$ cat config.mk
export PLATFORM = ihp-sg13g2
export DESIGN_NAME = multicycle_controller
export DESIGN_NICKNAME = d
export VERILOG_FILES = /design/src/rtl/mips_mc_pkg.sv /design/src/rtl/alu_decoder.sv /design/src/rtl/multicycle_controller.sv
export SDC_FILE = /design/constraint.sdc
export NUM_CORES = 1
export LEC_CHECK = 0
export BUFFER_PORTS_ARGS = -buffer_cell sg13g2_buf_2
export CORE_UTILIZATION = 45
export DETAILED_ROUTE_END_ITERATION = 8
export PLACE_DENSITY = 0.73
export SLEW_MARGIN = 10
export SYNTH_ARGS = -nofsm -noshare
export SYNTH_HDL_FRONTEND = slang
export SYNTH_SLANG_ARGS = --single-unit
export TNS_END_PERCENT = 30
$ cat constraint.sdc
create_clock -name clk -period 1.3 [get_ports clk]
set_input_delay 0.26 -clock clk [delete_from_list [all_inputs] [get_ports clk]]
set_output_delay 0.26 -clock clk [all_outputs]
set_load 0.01 [all_outputs]
$ cat src/rtl/mips_mc_pkg.sv
// Shared encodings for the multi-cycle MIPS controller:
// states, opcodes, funct codes, ALU controls and mux selects.
package mips_mc_pkg;

    typedef enum logic [3:0] {
        S_FETCH  = 4'd0,
        S_DECODE = 4'd1,
        S_MEMADR = 4'd2,
        S_MEMRD  = 4'd3,
        S_MEMWB  = 4'd4,
        S_MEMWR  = 4'd5,
        S_EXEC   = 4'd6,
        S_ALUWB  = 4'd7,
        S_BRANCH = 4'd8,
        S_ADDIEX = 4'd9,
        S_ADDIWB = 4'd10,
        S_JUMP   = 4'd11
    } state_e;

    localparam logic [5:0] OP_RTYPE = 6'b000000;
    localparam logic [5:0] OP_LW    = 6'b100011;
    localparam logic [5:0] OP_SW    = 6'b101011;
    localparam logic [5:0] OP_BEQ   = 6'b000100;
    localparam logic [5:0] OP_ADDI  = 6'b001000;
    localparam logic [5:0] OP_J     = 6'b000010;

    localparam logic [5:0] FN_ADD = 6'b100000;
    localparam logic [5:0] FN_SUB = 6'b100010;
    localparam logic [5:0] FN_AND = 6'b100100;
    localparam logic [5:0] FN_OR  = 6'b100101;
    localparam logic [5:0] FN_SLT = 6'b101010;

    localparam logic [2:0] ALU_ADD = 3'b010;
    localparam logic [2:0] ALU_SUB = 3'b110;
    localparam logic [2:0] ALU_AND = 3'b000;
    localparam logic [2:0] ALU_OR  = 3'b001;
    localparam logic [2:0] ALU_SLT = 3'b111;

    localparam logic [1:0] ALUOP_ADD   = 2'b00;
    localparam logic [1:0] ALUOP_SUB   = 2'b01;
    localparam logic [1:0] ALUOP_FUNCT = 2'b10;

    localparam logic [1:0] SRCB_B    = 2'b00;
    localparam logic [1:0] SRCB_4    = 2'b01;
    localparam logic [1:0] SRCB_IMM  = 2'b10;
    localparam logic [1:0] SRCB_IMM2 = 2'b11;

    localparam logic [1:0] PCSRC_ALU    = 2'b00;
    localparam logic [1:0] PCSRC_ALUOUT = 2'b01;
    localparam logic [1:0] PCSRC_JUMP   = 2'b10;

    function automatic logic is_terminal(input state_e s);
        return (s == S_MEMWB) || (s == S_MEMWR) ||
               (s == S_ALUWB) || (s == S_ADDIWB) ||
               (s == S_BRANCH) || (s == S_JUMP);
    endfunction

endpackage

$ cat src/rtl/alu_decoder.sv
// ALU control decode: alu_op selects add, sub or a funct-driven
// operation for R-type instructions.
module alu_decoder
    import mips_mc_pkg::*;
(
    input  logic [1:0] alu_op_i,
    input  logic [5:0] funct_i,
    output logic [2:0] alu_ctrl_o
);

    always_comb begin
        alu_ctrl_o = ALU_ADD;
        case (alu_op_i)
            ALUOP_ADD: alu_ctrl_o = ALU_ADD;
            ALUOP_SUB: alu_ctrl_o = ALU_SUB;
            ALUOP_FUNCT: begin
                case (funct_i)
                    FN_ADD:  alu_ctrl_o = ALU_ADD;
                    FN_SUB:  alu_ctrl_o = ALU_SUB;
                    FN_AND:  alu_ctrl_o = ALU_AND;
                    FN_OR:   alu_ctrl_o = ALU_OR;
                    FN_SLT:  alu_ctrl_o = ALU_SLT;
                    default: alu_ctrl_o = ALU_ADD;
                endcase
            end
            default: alu_ctrl_o = ALU_ADD;
        endcase
    end

endmodule

$ cat src/rtl/multicycle_controller.sv
// Moore FSM sequencing a multi-cycle MIPS datapath, with a
// retired-instruction counter.
module multicycle_controller
    import mips_mc_pkg::*;
#(
    parameter int CNT_W = 32
) (
    input  logic             clk,
    input  logic             reset,
    input  logic [5:0]       op,
    input  logic [5:0]       funct,
    input  logic             zero,
    output logic             pc_en,
    output logic             i_or_d,
    output logic             mem_write,
    output logic             ir_write,
    output logic             reg_dst,
    output logic             mem_to_reg,
    output logic             reg_write,
    output logic             alu_src_a,
    output logic [1:0]       alu_src_b,
    output logic [1:0]       pc_src,
    output logic [2:0]       alu_ctrl,
    output logic [3:0]       state,
    output logic [CNT_W-1:0] instr_count
);

    state_e           state_q, state_d;
    logic [CNT_W-1:0] cnt_q, cnt_d;

    logic       pc_write;
    logic       branch;
    logic       mem_write_s;
    logic       ir_write_s;
    logic       reg_write_s;
    logic [1:0] alu_op;

    always_ff @(posedge clk) begin
        if (reset) begin
            state_q <= S_FETCH;
            cnt_q   <= '0;
        end else begin
            state_q <= state_d;
            cnt_q   <= cnt_d;
        end
    end

    always_comb begin
        state_d = S_FETCH;
        case (state_q)
            S_FETCH: state_d = S_DECODE;
            S_DECODE: begin
                case (op)
                    OP_LW, OP_SW: state_d = S_MEMADR;
                    OP_RTYPE:     state_d = S_EXEC;
                    OP_BEQ:       state_d = S_BRANCH;
                    OP_ADDI:      state_d = S_ADDIEX;
                    OP_J:         state_d = S_JUMP;
                    default:      state_d = S_FETCH;
                endcase
            end
            S_MEMADR: state_d = (op == OP_SW) ? S_MEMWR : S_MEMRD;
            S_MEMRD:  state_d = S_MEMWB;
            S_EXEC:   state_d = S_ALUWB;
            S_ADDIEX: state_d = S_ADDIWB;
            default:  state_d = S_FETCH;
        endcase
    end

    // Count only on the exit from a state that completes an instruction.
    always_comb begin
        cnt_d = cnt_q;
        if (is_terminal(state_q)) begin
            cnt_d = cnt_q + 1'b1;
        end
    end

    always_comb begin
        pc_write    = 1'b0;
        branch      = 1'b0;
        i_or_d      = 1'b0;
        mem_write_s = 1'b0;
        ir_write_s  = 1'b0;
        reg_dst     = 1'b0;
        mem_to_reg  = 1'b0;
        reg_write_s = 1'b0;
        alu_src_a   = 1'b0;
        alu_src_b   = SRCB_B;
        pc_src      = PCSRC_ALU;
        alu_op      = ALUOP_ADD;
        case (state_q)
            S_FETCH: begin
                ir_write_s = 1'b1;
                alu_src_b  = SRCB_4;
                pc_write   = 1'b1;
            end
            S_DECODE: alu_src_b = SRCB_IMM2;
            S_MEMADR, S_ADDIEX: begin
                alu_src_a = 1'b1;
                alu_src_b = SRCB_IMM;
            end
            S_MEMRD: i_or_d = 1'b1;
            S_MEMWB: begin
                mem_to_reg  = 1'b1;
                reg_write_s = 1'b1;
            end
            S_MEMWR: begin
                i_or_d      = 1'b1;
                mem_write_s = 1'b1;
            end
            S_EXEC: begin
                alu_src_a = 1'b1;
                alu_op    = ALUOP_FUNCT;
            end
            S_ALUWB: begin
                reg_dst     = 1'b1;
                reg_write_s = 1'b1;
            end
            S_BRANCH: begin
                alu_src_a = 1'b1;
                alu_op    = ALUOP_SUB;
                pc_src    = PCSRC_ALUOUT;
                branch    = 1'b1;
            end
            S_ADDIWB: reg_write_s = 1'b1;
            S_JUMP: begin
                pc_src   = PCSRC_JUMP;
                pc_write = 1'b1;
            end
            default: ;
        endcase
    end

    alu_decoder u_alu_dec (
        .alu_op_i   (alu_op),
        .funct_i    (funct),
        .alu_ctrl_o (alu_ctrl)
    );

    // Strobes are held off for the whole time reset is high.
    assign pc_en       = ~reset & (pc_write | (branch & zero));
    assign ir_write    = ~reset & ir_write_s;
    assign reg_write   = ~reset & reg_write_s;
    assign mem_write   = ~reset & mem_write_s;
    assign state       = state_q;
    assign instr_count = cnt_q;

endmodule
==> flow_metrics.py, run 1 <==
metrics = {
    "critical_path": {
        "cp_max_fo": 4,
        "path_cells": "nor2b_2 -> buf_2 -> and4_1 -> nor2b_2 -> buf_2",
        "r2r-start": "instr_count[19]",
        "path_class": "flip-flop to output pin",
        "cp_data_required_time_ns": 1.04,
        "start_kind": "flip-flop",
        "critPathArrivalTime_ns": 1.00,
        "end_kind": "output pin",
        "r2r_end": "instr_count[28]",
        "ff2ff_setup_slack_ns": 0.09,
        "cp-endpoint": "alu_ctrl[0]",
        "slowest_delay_ns": 0.20,
        "crit_start": "state[2]",
        "cpMaxStageDelayCell": "dfrbpq_2",
        "reg2regPathDepth": 6,
    },
    "timing": {
        "fmax_ghz": 0.794,
        "fin_ws_ns": 0.0401,
        "period_needed_ns": 1.26,
        "report.final.slew_viol_count": 0,
        "drv_fanout": 0,
        "fin_worst_skew_ns": 0.00381,
        "setup_viol": 0,
        "slew_headroom_pct": 89.8,
        "fin_tns_setup_ns": 0,
        "period_share_pct": 96.9,
        "hold_viol": 0,
        "whs_ns": 0.279,
        "rsz0062_at_grt": "true",
        "worst_slew_pin_slew_ns": 0.256,
    },
    "power": {
        "finalPower_mw": 2.14,
        "p_comb_share_pct": 5.7,
        "powerDensity_mw_per_mm2": 404,
        "leakage_nw": 216,
        "switching_power_mw": 0.328,
        "p_clk_share_pct": 24.1,
        "pwr-share-seq_pct": 70.2,
        "sw_frac_of_total_pct": 15.3,
        "internal_power_mw": 1.82,
        "peakVddDrop_mv": 6.33,
    },
    "die": {
        "pin_count": 66,
        "dieWidth_um": 129,
        "die_area_mm2": 0.0166,
        "fp.dieH_um": 129,
        "row_count": 24,
        "nWellTaps": 0,
        "initial_core_util_pct": 46.9,
        "coreArea_mm2": 0.00845,
    },
    "yosys": {
        "synth_ff_type": "dfrbpq_1",
        "yosysMostFrequentCell": "dfrbpq_1",
        "synth_area_mm2": 0.00396,
        "yosys.area.top_type": "dfrbpq_1",
        "yosysUniqueCellTypes": 28,
        "postSynthCellCount": 261,
        "synth-seq-cells": 36,
        "yosys_warnings": 1,
        "ys_top_cells_by_area": "dfrbpq_1 45%, xnor2_1 7.3%, nor2_1 5.7%",
        "yosysTopAreaCellShare_pct": 44.5,
        "ys_seq_area_share_pct": 44.5,
        "synth_common_cells": "36 x dfrbpq_1, 31 x nor2_1, 20 x xnor2_1, 18 x a21oi_1, 18 x o21ai_1",
        "avgSynthCellArea_um2": 15.2,
    },
    "detailed_routing": {
        "wire_per_inst_um": 19.9,
        "ant_nets": 0,
        "vias": 2098,
        "routed_wl_mm": 8.05,
        "first_iter_violations": 108,
        "drc": 0,
        "firstDrtPassIters": 4,
        "vias_per_cell": 5.19,
    },
    "global_route": {
        "gr-usage-metal3_pct": 10.1,
        "grt_usage_pct": 6.70,
        "overflow": 0,
        "grt_max_degree": 9,
        "grtUsagemetal4_pct": 0,
        "grt_pass1_vias": 2110,
        "antenna_found_initial": 0,
        "grt_first_pass_wirelength_mm": 12.3,
        "busiest_layer": "Metal2",
        "metal2_usage_pct": 17.6,
    },
    "clock_tree": {
        "cts.htree.levels": 3,
        "cts_num_sinks": 36,
        "cts_hold_buffers": 0,
        "root_buffer": "buf_4",
        "cts_made_buffers": 9,
        "clk_pin_slew_ns": 0.04,
        "cts_buffer_depth": 2,
        "cts_tree": "built",
        "insertion_delay_ns": 0.22,
    },
    "placement": {
        "hpwl_mm": 6.49,
        "post-place-ws_ns": 0.0267,
        "placed_cells": 386,
        "portBuffers": 65,
        "finalWeightedCongestion": 0.507,
        "placed_cell_area_mm2": 0.00498,
    },
    "cells_and_area": {
        "layout.nets": 417,
        "seq_area_mm2": 0.00177,
        "final_cells": 404,
        "final_core_util_pct": 62.9,
        "syn_to_final_growth_pct": 34.1,
        "drive_gt1_share_pct": 26.2,
        "fin_area_mm2": 0.00531,
        "antenna_cells": 0,
        "num-fill-cells": 472,
        "multi_input_area_mm2": 0.00208,
    },
    "status": {
        "status": "finished clean",
    },
    "hold_path": {
        "whs_path_depth": 4,
        "hold_class": "primary input to flip-flop",
    },
    "job": {
        "drv_cap": 0,
    },
}
[logic make-up (layout without fill, tap and decap cells)]
family	count (synthesis)	after routing	share of synthesized area (%)
AOI/OAI and AO/OA	42	42	10.1
other	1	36	0.183
and+or+nand+nor	132	132	31.9
buffers and inverters	26	134	4.35
muxes	2	2	0.916
xor gates and xnor gates	22	22	8.06
DFF	36	36	44.5
[sequential cells by signal, summed over array words and instances (netlist names)]
signal,count
instr_count,32
state,4
[worst min-delay path by stage]
stage          slack, ns              end       startpoint
5_1_grt             0.29         state[2]            op[1]
6_report            0.28         state[3]            op[4]
3_3_place_gp        0.32  instr_count[27]  instr_count[27]
4_1_cts             0.27         state[3]            op[4]
2_1_floorplan       0.32  instr_count[27]  instr_count[27]
3_5_place_dp        0.33  instr_count[27]  instr_count[27]
[placed cells by master, fill, tap and decap left out, types with 3 or more instances in the layout]
master and n:
inv_1 16, a21o_1 4, nor2b_2 3, nor3_1 15, nand2b_1 3, xnor2_1 20
buf_4 13, a21oi_1 16, nor2b_1 3, nor2_2 3, or3_1 9, nor4_1 10
nand3_1 8, dfrbpq_1 32, dfrbpq_2 4, nand4_1 5, and4_1 5, nand2_2 3
nand2_1 11, buf_2 70, and2_1 8, nor2_1 28, and3_1 4, o21ai_1 18
tiehi 36, buf_1 32, nand3b_1 6
[worst max-delay path, delay by kind of cell, from the launching register on]
family,cells,cell delay (ns)
buf+inv,2,0.19
flops,1,0.20
simple gates,3,0.38
[routing by layer]
metal   vias up  wire, µm
Metal1     1187         -
Metal2      890      4530
Metal3       21      3420
Metal4        0        96
Metal5        -         0
[cell type report]
class | instances | area share, %
clock buffer | 9 | 2.46
tie | 36 | 4.92
inverter | 13 | 1.43
timing repair buffer | 108 | 18.3
clock inverter | 4 | 0.410
sequential | 36 | 33.3
multi-input combinational | 198 | 39.1
[repair_timing]
item,in CTS,in global routing
pin swaps,0,12
setup buffers,0,5
endpoints found under the setup margin,5,32
resized for setup,6,28
cloned,0,0
[power groups by stage]
stage	registers, mW	logic [mW]	clock network [mW]
2_1_floorplan	1.52	0.0608	0
3_3_place_gp	1.52	0.108	0
3_5_place_dp	1.52	0.110	0
4_1_cts	1.50	0.111	0.533
5_1_grt	1.50	0.136	0.582
6_report	1.51	0.123	0.515
Note: power is estimated with default switching activity, not from simulation.
==> inputs of run 2 (changes only) <==
ABC_AREA = 1   (was not set)
PLACE_DENSITY = 0.74   (was 0.73)
==> run 2 against run 1 <==
Effect of this change:
- via count is 2.2% higher
- power is 0.12% lower
- area after synthesis is 6.6% lower
- sequential power hardly changed
- largest cell class is now flip-flops and latches
- die area is 4.8% lower
- critical endpoint is now instr_count[28]
- count of clock-buffer cells in the layout stayed put
- synthesized cell count is 5.4% higher
==> flow_metrics.py, run 2 <==
metrics = {
    "yosys": {
        "yosysUniqueCellTypes": 23,
        "yosysMostFrequentCell": "inv_1",
        "yosys_warnings": 1,
        "ys_top_cells_by_area": "dfrbpq_1 48%, nor2_1 8.8%, inv_1 6.8%",
        "synth_common_cells": "46 x inv_1, 45 x nor2_1, 36 x dfrbpq_1, 32 x nand2_1, 23 x nor3_1",
        "postSynthCellCount": 275,
        "synth_ff_type": "dfrbpq_1",
        "synth-seq-cells": 36,
        "yosys.area.top_type": "dfrbpq_1",
        "yosysTopAreaCellShare_pct": 47.6,
        "avgSynthCellArea_um2": 13.5,
        "synth_area_mm2": 0.00370,
        "ys_seq_area_share_pct": 47.6,
    },
    "critical_path": {
        "crit_buf_inv": 2,
        "cp_data_required_time_ns": 1.41,
        "slowest_delay_ns": 0.20,
        "r2r_end": "instr_count[28]",
        "end_kind": "flip-flop",
        "critPathArrivalTime_ns": 1.40,
        "path_cells": "inv_2 -> nand2_2 -> buf_2 -> nand2_2 -> nand2_2 -> nand2_2 -> nor3_2 -> nand3_1 -> nor2b_2 -> nand2_2 -> nand2b_2 -> nor2b_2",
        "start_kind": "flip-flop",
        "path_class": "flip-flop to flip-flop",
        "cpMaxStageDelayCell": "nand3_1",
        "r2r-start": "state[0]",
        "cp_max_fo": 4,
        "ff2ff_setup_slack_ns": 0.007,
        "crit_path_frequent_cell": "nand2_2",
        "cp_top_family": "simple AND/OR/NAND/NOR gates",
        "reg2regPathDepth": 12,
    },
    "clock_tree": {
        "cts_tree": "built",
        "root_buffer": "buf_4",
        "clk_pin_slew_ns": 0.04,
        "cts.htree.levels": 3,
        "cts_made_buffers": 9,
        "cts_hold_buffers": 0,
        "cts_buffer_depth": 2,
        "cts_num_sinks": 36,
        "insertion_delay_ns": 0.23,
    },
    "global_route": {
        "grt_pass1_vias": 2028,
        "grt_usage_pct": 6.86,
        "antenna_found_initial": 0,
        "overflow": 0,
        "grt_first_pass_wirelength_mm": 11.9,
        "grt_max_degree": 9,
    },
    "die": {
        "initial_core_util_pct": 47.2,
        "die_area_mm2": 0.0158,
        "pin_count": 66,
        "dieWidth_um": 126,
        "coreArea_mm2": 0.00785,
        "fp.dieH_um": 126,
        "row_count": 23,
        "nWellTaps": 0,
    },
    "timing": {
        "report.final.slew_viol_count": 0,
        "hold_viol": 0,
        "fin_worst_skew_ns": 0.00462,
        "worst_slew_pin_slew_ns": 0.205,
        "slew_headroom_pct": 91.8,
        "fmax_ghz": 0.773,
        "drv_fanout": 0,
        "period_needed_ns": 1.29,
        "rsz0062_at_grt": "true",
        "period_share_pct": 99.5,
        "fin_tns_setup_ns": 0,
        "setup_viol": 0,
    },
    "power": {
        "peakVddDrop_mv": 3.68,
        "leakage_nw": 193,
        "powerDensity_mw_per_mm2": 422,
    },
    "placement": {
        "portBuffers": 65,
        "placed_cell_area_mm2": 0.00465,
        "hpwl_mm": 6.24,
        "finalWeightedCongestion": 0.493,
    },
    "cells_and_area": {
        "layout_commonest_cell": "buf_2",
        "antenna_cells": 0,
        "fin_area_mm2": 0.00508,
        "largest_reg_flops": 32,
        "layout.nets": 435,
        "drive_gt1_share_pct": 33.4,
        "mostFrequentLayoutCells": "72 x buf_2, 44 x inv_1, 36 x nor2_1, 36 x tiehi",
        "syn_to_final_growth_pct": 37.2,
    },
    "detailed_routing": {
        "drc": 0,
        "first_iter_violations": 112,
        "wire_per_inst_um": 19.1,
        "routed_wl_mm": 8.07,
        "vias": 2145,
        "vias_per_cell": 5.08,
        "ant_nets": 0,
        "firstDrtPassIters": 4,
    },
    "status": {
        "status": "finished clean",
    },
    "hold_path": {
        "whs_path_depth": 2,
        "min-delay-start": "reset",
        "hold_class": "primary input to flip-flop",
        "min_to": "instr_count[21]",
    },
    "job": {
        "drv_cap": 0,
    },
}
## run 2: changes by cell type in the layout (fill, tap and decap cells not counted), moves of 9 or more
cell,change
inv_1,+28
inv_2,+11
nand2_1,+18
nand2_2,+11
nor2_2,+10
nor4_1,-9
o21ai_1,-11
or3_1,-9
xnor2_1,-20
## run 2: kinds of logic after synthesis
family          share of synthesized area (%)
buf+inv                                  8.63
other cells                             0.196
simple gates                             36.8
flops                                    47.6
compound gates                           6.76
## run 2: worst register-to-register path: cells and delay by family, from the launching register on
kind | cells | stage delay (ns)
buf+inv | 2 | 0.11
flops | 1 | 0.19
simple gates | 10 | 0.86
## run 2: stage by stage
step / power, mW / hold slack (ns) / setup WS [ns] / utilization [%] / instances
detailed placement: 1.62 / 0.294 / 0.0423 / 59.3 / 390
finish: 2.14 / 0.211 / 0.00694 / 64.7 / 422
global placement: 1.62 / 0.291 / 0.0856 / 59.3 / 390
floorplan: 1.58 / 0.300 / 0.0830 / - / 310
global route: 2.21 / 0.194 / -0.0929 / 64.7 / 422
CTS: 2.15 / 0.203 / -0.00856 / 62.2 / 407
## run 2: how the worst max path moves through the flow
stage | start | end | cells after the start
2_1_floorplan | state[2] | instr_count[28] | 11
3_3_place_gp | state[3] | instr_count[9] | 10
3_5_place_dp | state[3] | instr_count[28] | 11
4_1_cts | state[2] | alu_ctrl[0] | 7
5_1_grt | state[2] | reg_write | 7
6_report | state[0] | instr_count[28] | 12
## run 2: per-layer routing
metal   track usage [%]  vias to the layer above  wire (µm)  share of wire, %
Metal1                -                     1157          -                 -
Metal2             18.4                      931       4580                57
Metal3             10.1                       57       3180                39
Metal4                0                        0        300               3.7
Metal5                0                        -          0                 0
## run 2: final cells by class
cell class	count	area (µm²)
clock inverters	4	21.8
multi-input cells	183	1690
repair buffers	102	887
clock buffers	9	131
flip-flops and latches	36	1780
inverters	52	308
fillers	439	2770
tie cells	36	261
## run 2: power breakdown
| group | switching [mW] | internal (mW) | total, mW |
|---|---|---|---|
| logic | 0.0702 | 0.0442 | 0.114 |
| registers | 0.00218 | 1.50 | 1.50 |
| clock network | 0.260 | 0.262 | 0.522 |
| total | 0.332 | 1.81 | 2.14 |
## run 2: what timing repair did
item	CTS	global route
pin swaps	3	14
endpoints found under the setup margin	7	27
resized for setup	13	26
setup buffers	4	15
==> inputs of run 3 (changes only) <==
BUFFER_PORTS_ARGS = -buffer_cell sg13g2_buf_4   (was -buffer_cell sg13g2_buf_2)
PLACE_DENSITY = not set   (was 0.74)
PLACE_DENSITY_LB_ADDON = 0.05   (was not set)
==> run 3 against run 2 <==
Effect of this change:
- the run now ends with setup timing unresolved
- count of clock-buffer cells in the layout unchanged
- maximum frequency down 5.9%
- cell count up 1.7%
- worst hold slack better by 0.013 ns
- sequential share of layout area down 3.0 points
- register-to-register slack worse by 0.08 ns
- non-clock buffer count up 7
- clock power up 1%
- clock skew up 0.0013 ns
- global-route usage up 0.32 points
- critical endpoint unchanged
- largest power group unchanged
==> flow_metrics.py, run 3 (same netlist as run 2, synthesis figures left out) <==
metrics = {
    "status": {
        "status": "finished, violations left",
        "violations": "setup timing",
    },
    "clock_tree": {
        "root_buffer": "buf_4",
        "clk_pin_slew_ns": 0.04,
        "cts_hold_buffers": 0,
        "cts.htree.levels": 3,
        "cts_tree": "built",
        "cts_num_sinks": 36,
        "cts_buffer_depth": 2,
        "cts_made_buffers": 9,
        "insertion_delay_ns": 0.22,
    },
    "detailed_routing": {
        "routed_wl_mm": 8.29,
        "first_iter_violations": 115,
        "wl_metal4_um": 188,
        "ant_nets": 0,
        "wl_metal2_mm": 4.94,
        "wire_per_inst_um": 19.3,
        "vias_per_cell": 4.85,
        "firstDrtPassIters": 4,
        "dr_wl_metal3_mm": 3.16,
        "drc": 0,
        "vias": 2080,
    },
    "timing": {
        "fin_ws_ns": -0.0748,
        "worst_slew_pin_slew_ns": 0.200,
        "fin_tns_setup_ns": -0.337,
        "slew_headroom_pct": 92.0,
        "period_share_pct": 106,
        "fmax_ghz": 0.727,
        "drv_fanout": 0,
        "report.final.slew_viol_count": 0,
        "period_needed_ns": 1.37,
        "setup_viol": 12,
        "rsz0062_at_grt": "true",
        "hold_viol": 0,
        "fin_worst_skew_ns": 0.00587,
    },
    "critical_path": {
        "slowest_delay_ns": 0.21,
        "cp_max_fo": 4,
        "ff2ff_setup_slack_ns": -0.07,
        "crit_buf_inv": 3,
        "crit_path_frequent_cell": "nand2_2",
        "cp_top_family": "simple AND/OR/NAND/NOR gates",
        "start_kind": "flip-flop",
        "critPathArrivalTime_ns": 1.48,
        "cpMaxStageDelayCell": "dfrbpq_2",
        "cp_data_required_time_ns": 1.41,
        "path_cells": "inv_4 -> nor2_2 -> buf_2 -> nand2_2 -> nand2_2 -> nand2_2 -> nor3_2 -> nand3_1 -> buf_4 -> nor2b_2 -> nand2_2 -> nand2b_2 -> nor2b_2",
        "path_class": "flip-flop to flip-flop",
        "end_kind": "flip-flop",
    },
    "global_route": {
        "grt_max_degree": 9,
        "grt_pass1_vias": 2086,
        "grt_first_pass_wirelength_mm": 12.5,
        "overflow": 0,
        "antenna_found_initial": 0,
        "grt_usage_pct": 7.18,
    },
    "cells_and_area": {
        "layout_commonest_cell": "buf_4",
        "antenna_cells": 0,
        "final_core_util_pct": 70.4,
        "drive_gt1_share_pct": 33.6,
        "syn_to_final_growth_pct": 49.3,
        "mostFrequentLayoutCells": "74 x buf_4, 42 x inv_1, 37 x buf_1",
        "layout.nets": 442,
        "largest_reg_flops": 32,
    },
    "power": {
        "powerDensity_mw_per_mm2": 390,
        "leakage_nw": 177,
        "peakVddDrop_mv": 3.58,
    },
    "die": {
        "pin_count": 66,
        "row_count": 23,
        "fp.dieH_um": 126,
        "coreArea_mm2": 0.00785,
        "nWellTaps": 0,
        "die_area_mm2": 0.0158,
        "initial_core_util_pct": 47.2,
        "dieWidth_um": 126,
    },
    "hold_path": {
        "hold_class": "primary input to flip-flop",
    },
    "placement": {
        "finalWeightedCongestion": 0.503,
        "hpwl_mm": 6.34,
        "portBuffers": 65,
    },
    "job": {
        "drv_cap": 0,
    },
}
[run 3: path summary, 6_finish.rpt]
kind                        start         endpoint  depth (start not counted)
hold / removal              reset   instr_count[1]                          2
hold reg to reg   instr_count[25]  instr_count[25]                          2
setup reg to reg         state[2]  instr_count[28]                         13
setup / recovery         state[2]  instr_count[28]                         13
[run 3: per-layer routing]
layer   part of all wire, %  vias to the layer above  global-route usage, %
Metal1                    -                     1169                      -
Metal2                   60                      881                   19.7
Metal3                   38                       30                   10.3
Metal4                  2.3                        0                      0
Metal5                    0                        -                      0
[run 3: where the power goes]
group,switching [mW],internal [mW]
combinational,0.0685,0.0583
clock,0.265,0.263
sequential,0.00238,1.50
[run 3: what timing repair did]
item                                    in CTS  in global routing
setup buffers                               10                 15
gates cloned                                 0                  0
endpoints found under the setup margin       8                 29
resized for setup                           12                 33
pin swaps                                    4                 14
[run 3: area by class of cell]
| type | instances | area, µm² |
|---|---|---|
| inverters | 52 | 323 |
| fillers | 414 | 2320 |
| clock buffers | 9 | 131 |
| repair buffers | 109 | 1300 |
| clock inverters | 4 | 21.8 |
| tie cells | 36 | 261 |
| multi-input cells | 183 | 1720 |
| flip-flops and latches | 36 | 1770 |
[run 3: per-stage QoR]
stage	setup WS [ns]	cells	area [µm²]	hold slack (ns)	power, mW
2_1_floorplan	0.0830	310	3960	0.300	1.58
3_3_place_gp	0.0733	391	5020	0.292	1.63
3_5_place_dp	0.0191	391	5020	0.294	1.63
4_1_cts	-0.0261	414	5280	0.209	2.16
5_1_grt	-0.179	429	5530	0.204	2.23
6_report	-0.0748	429	5530	0.224	2.16
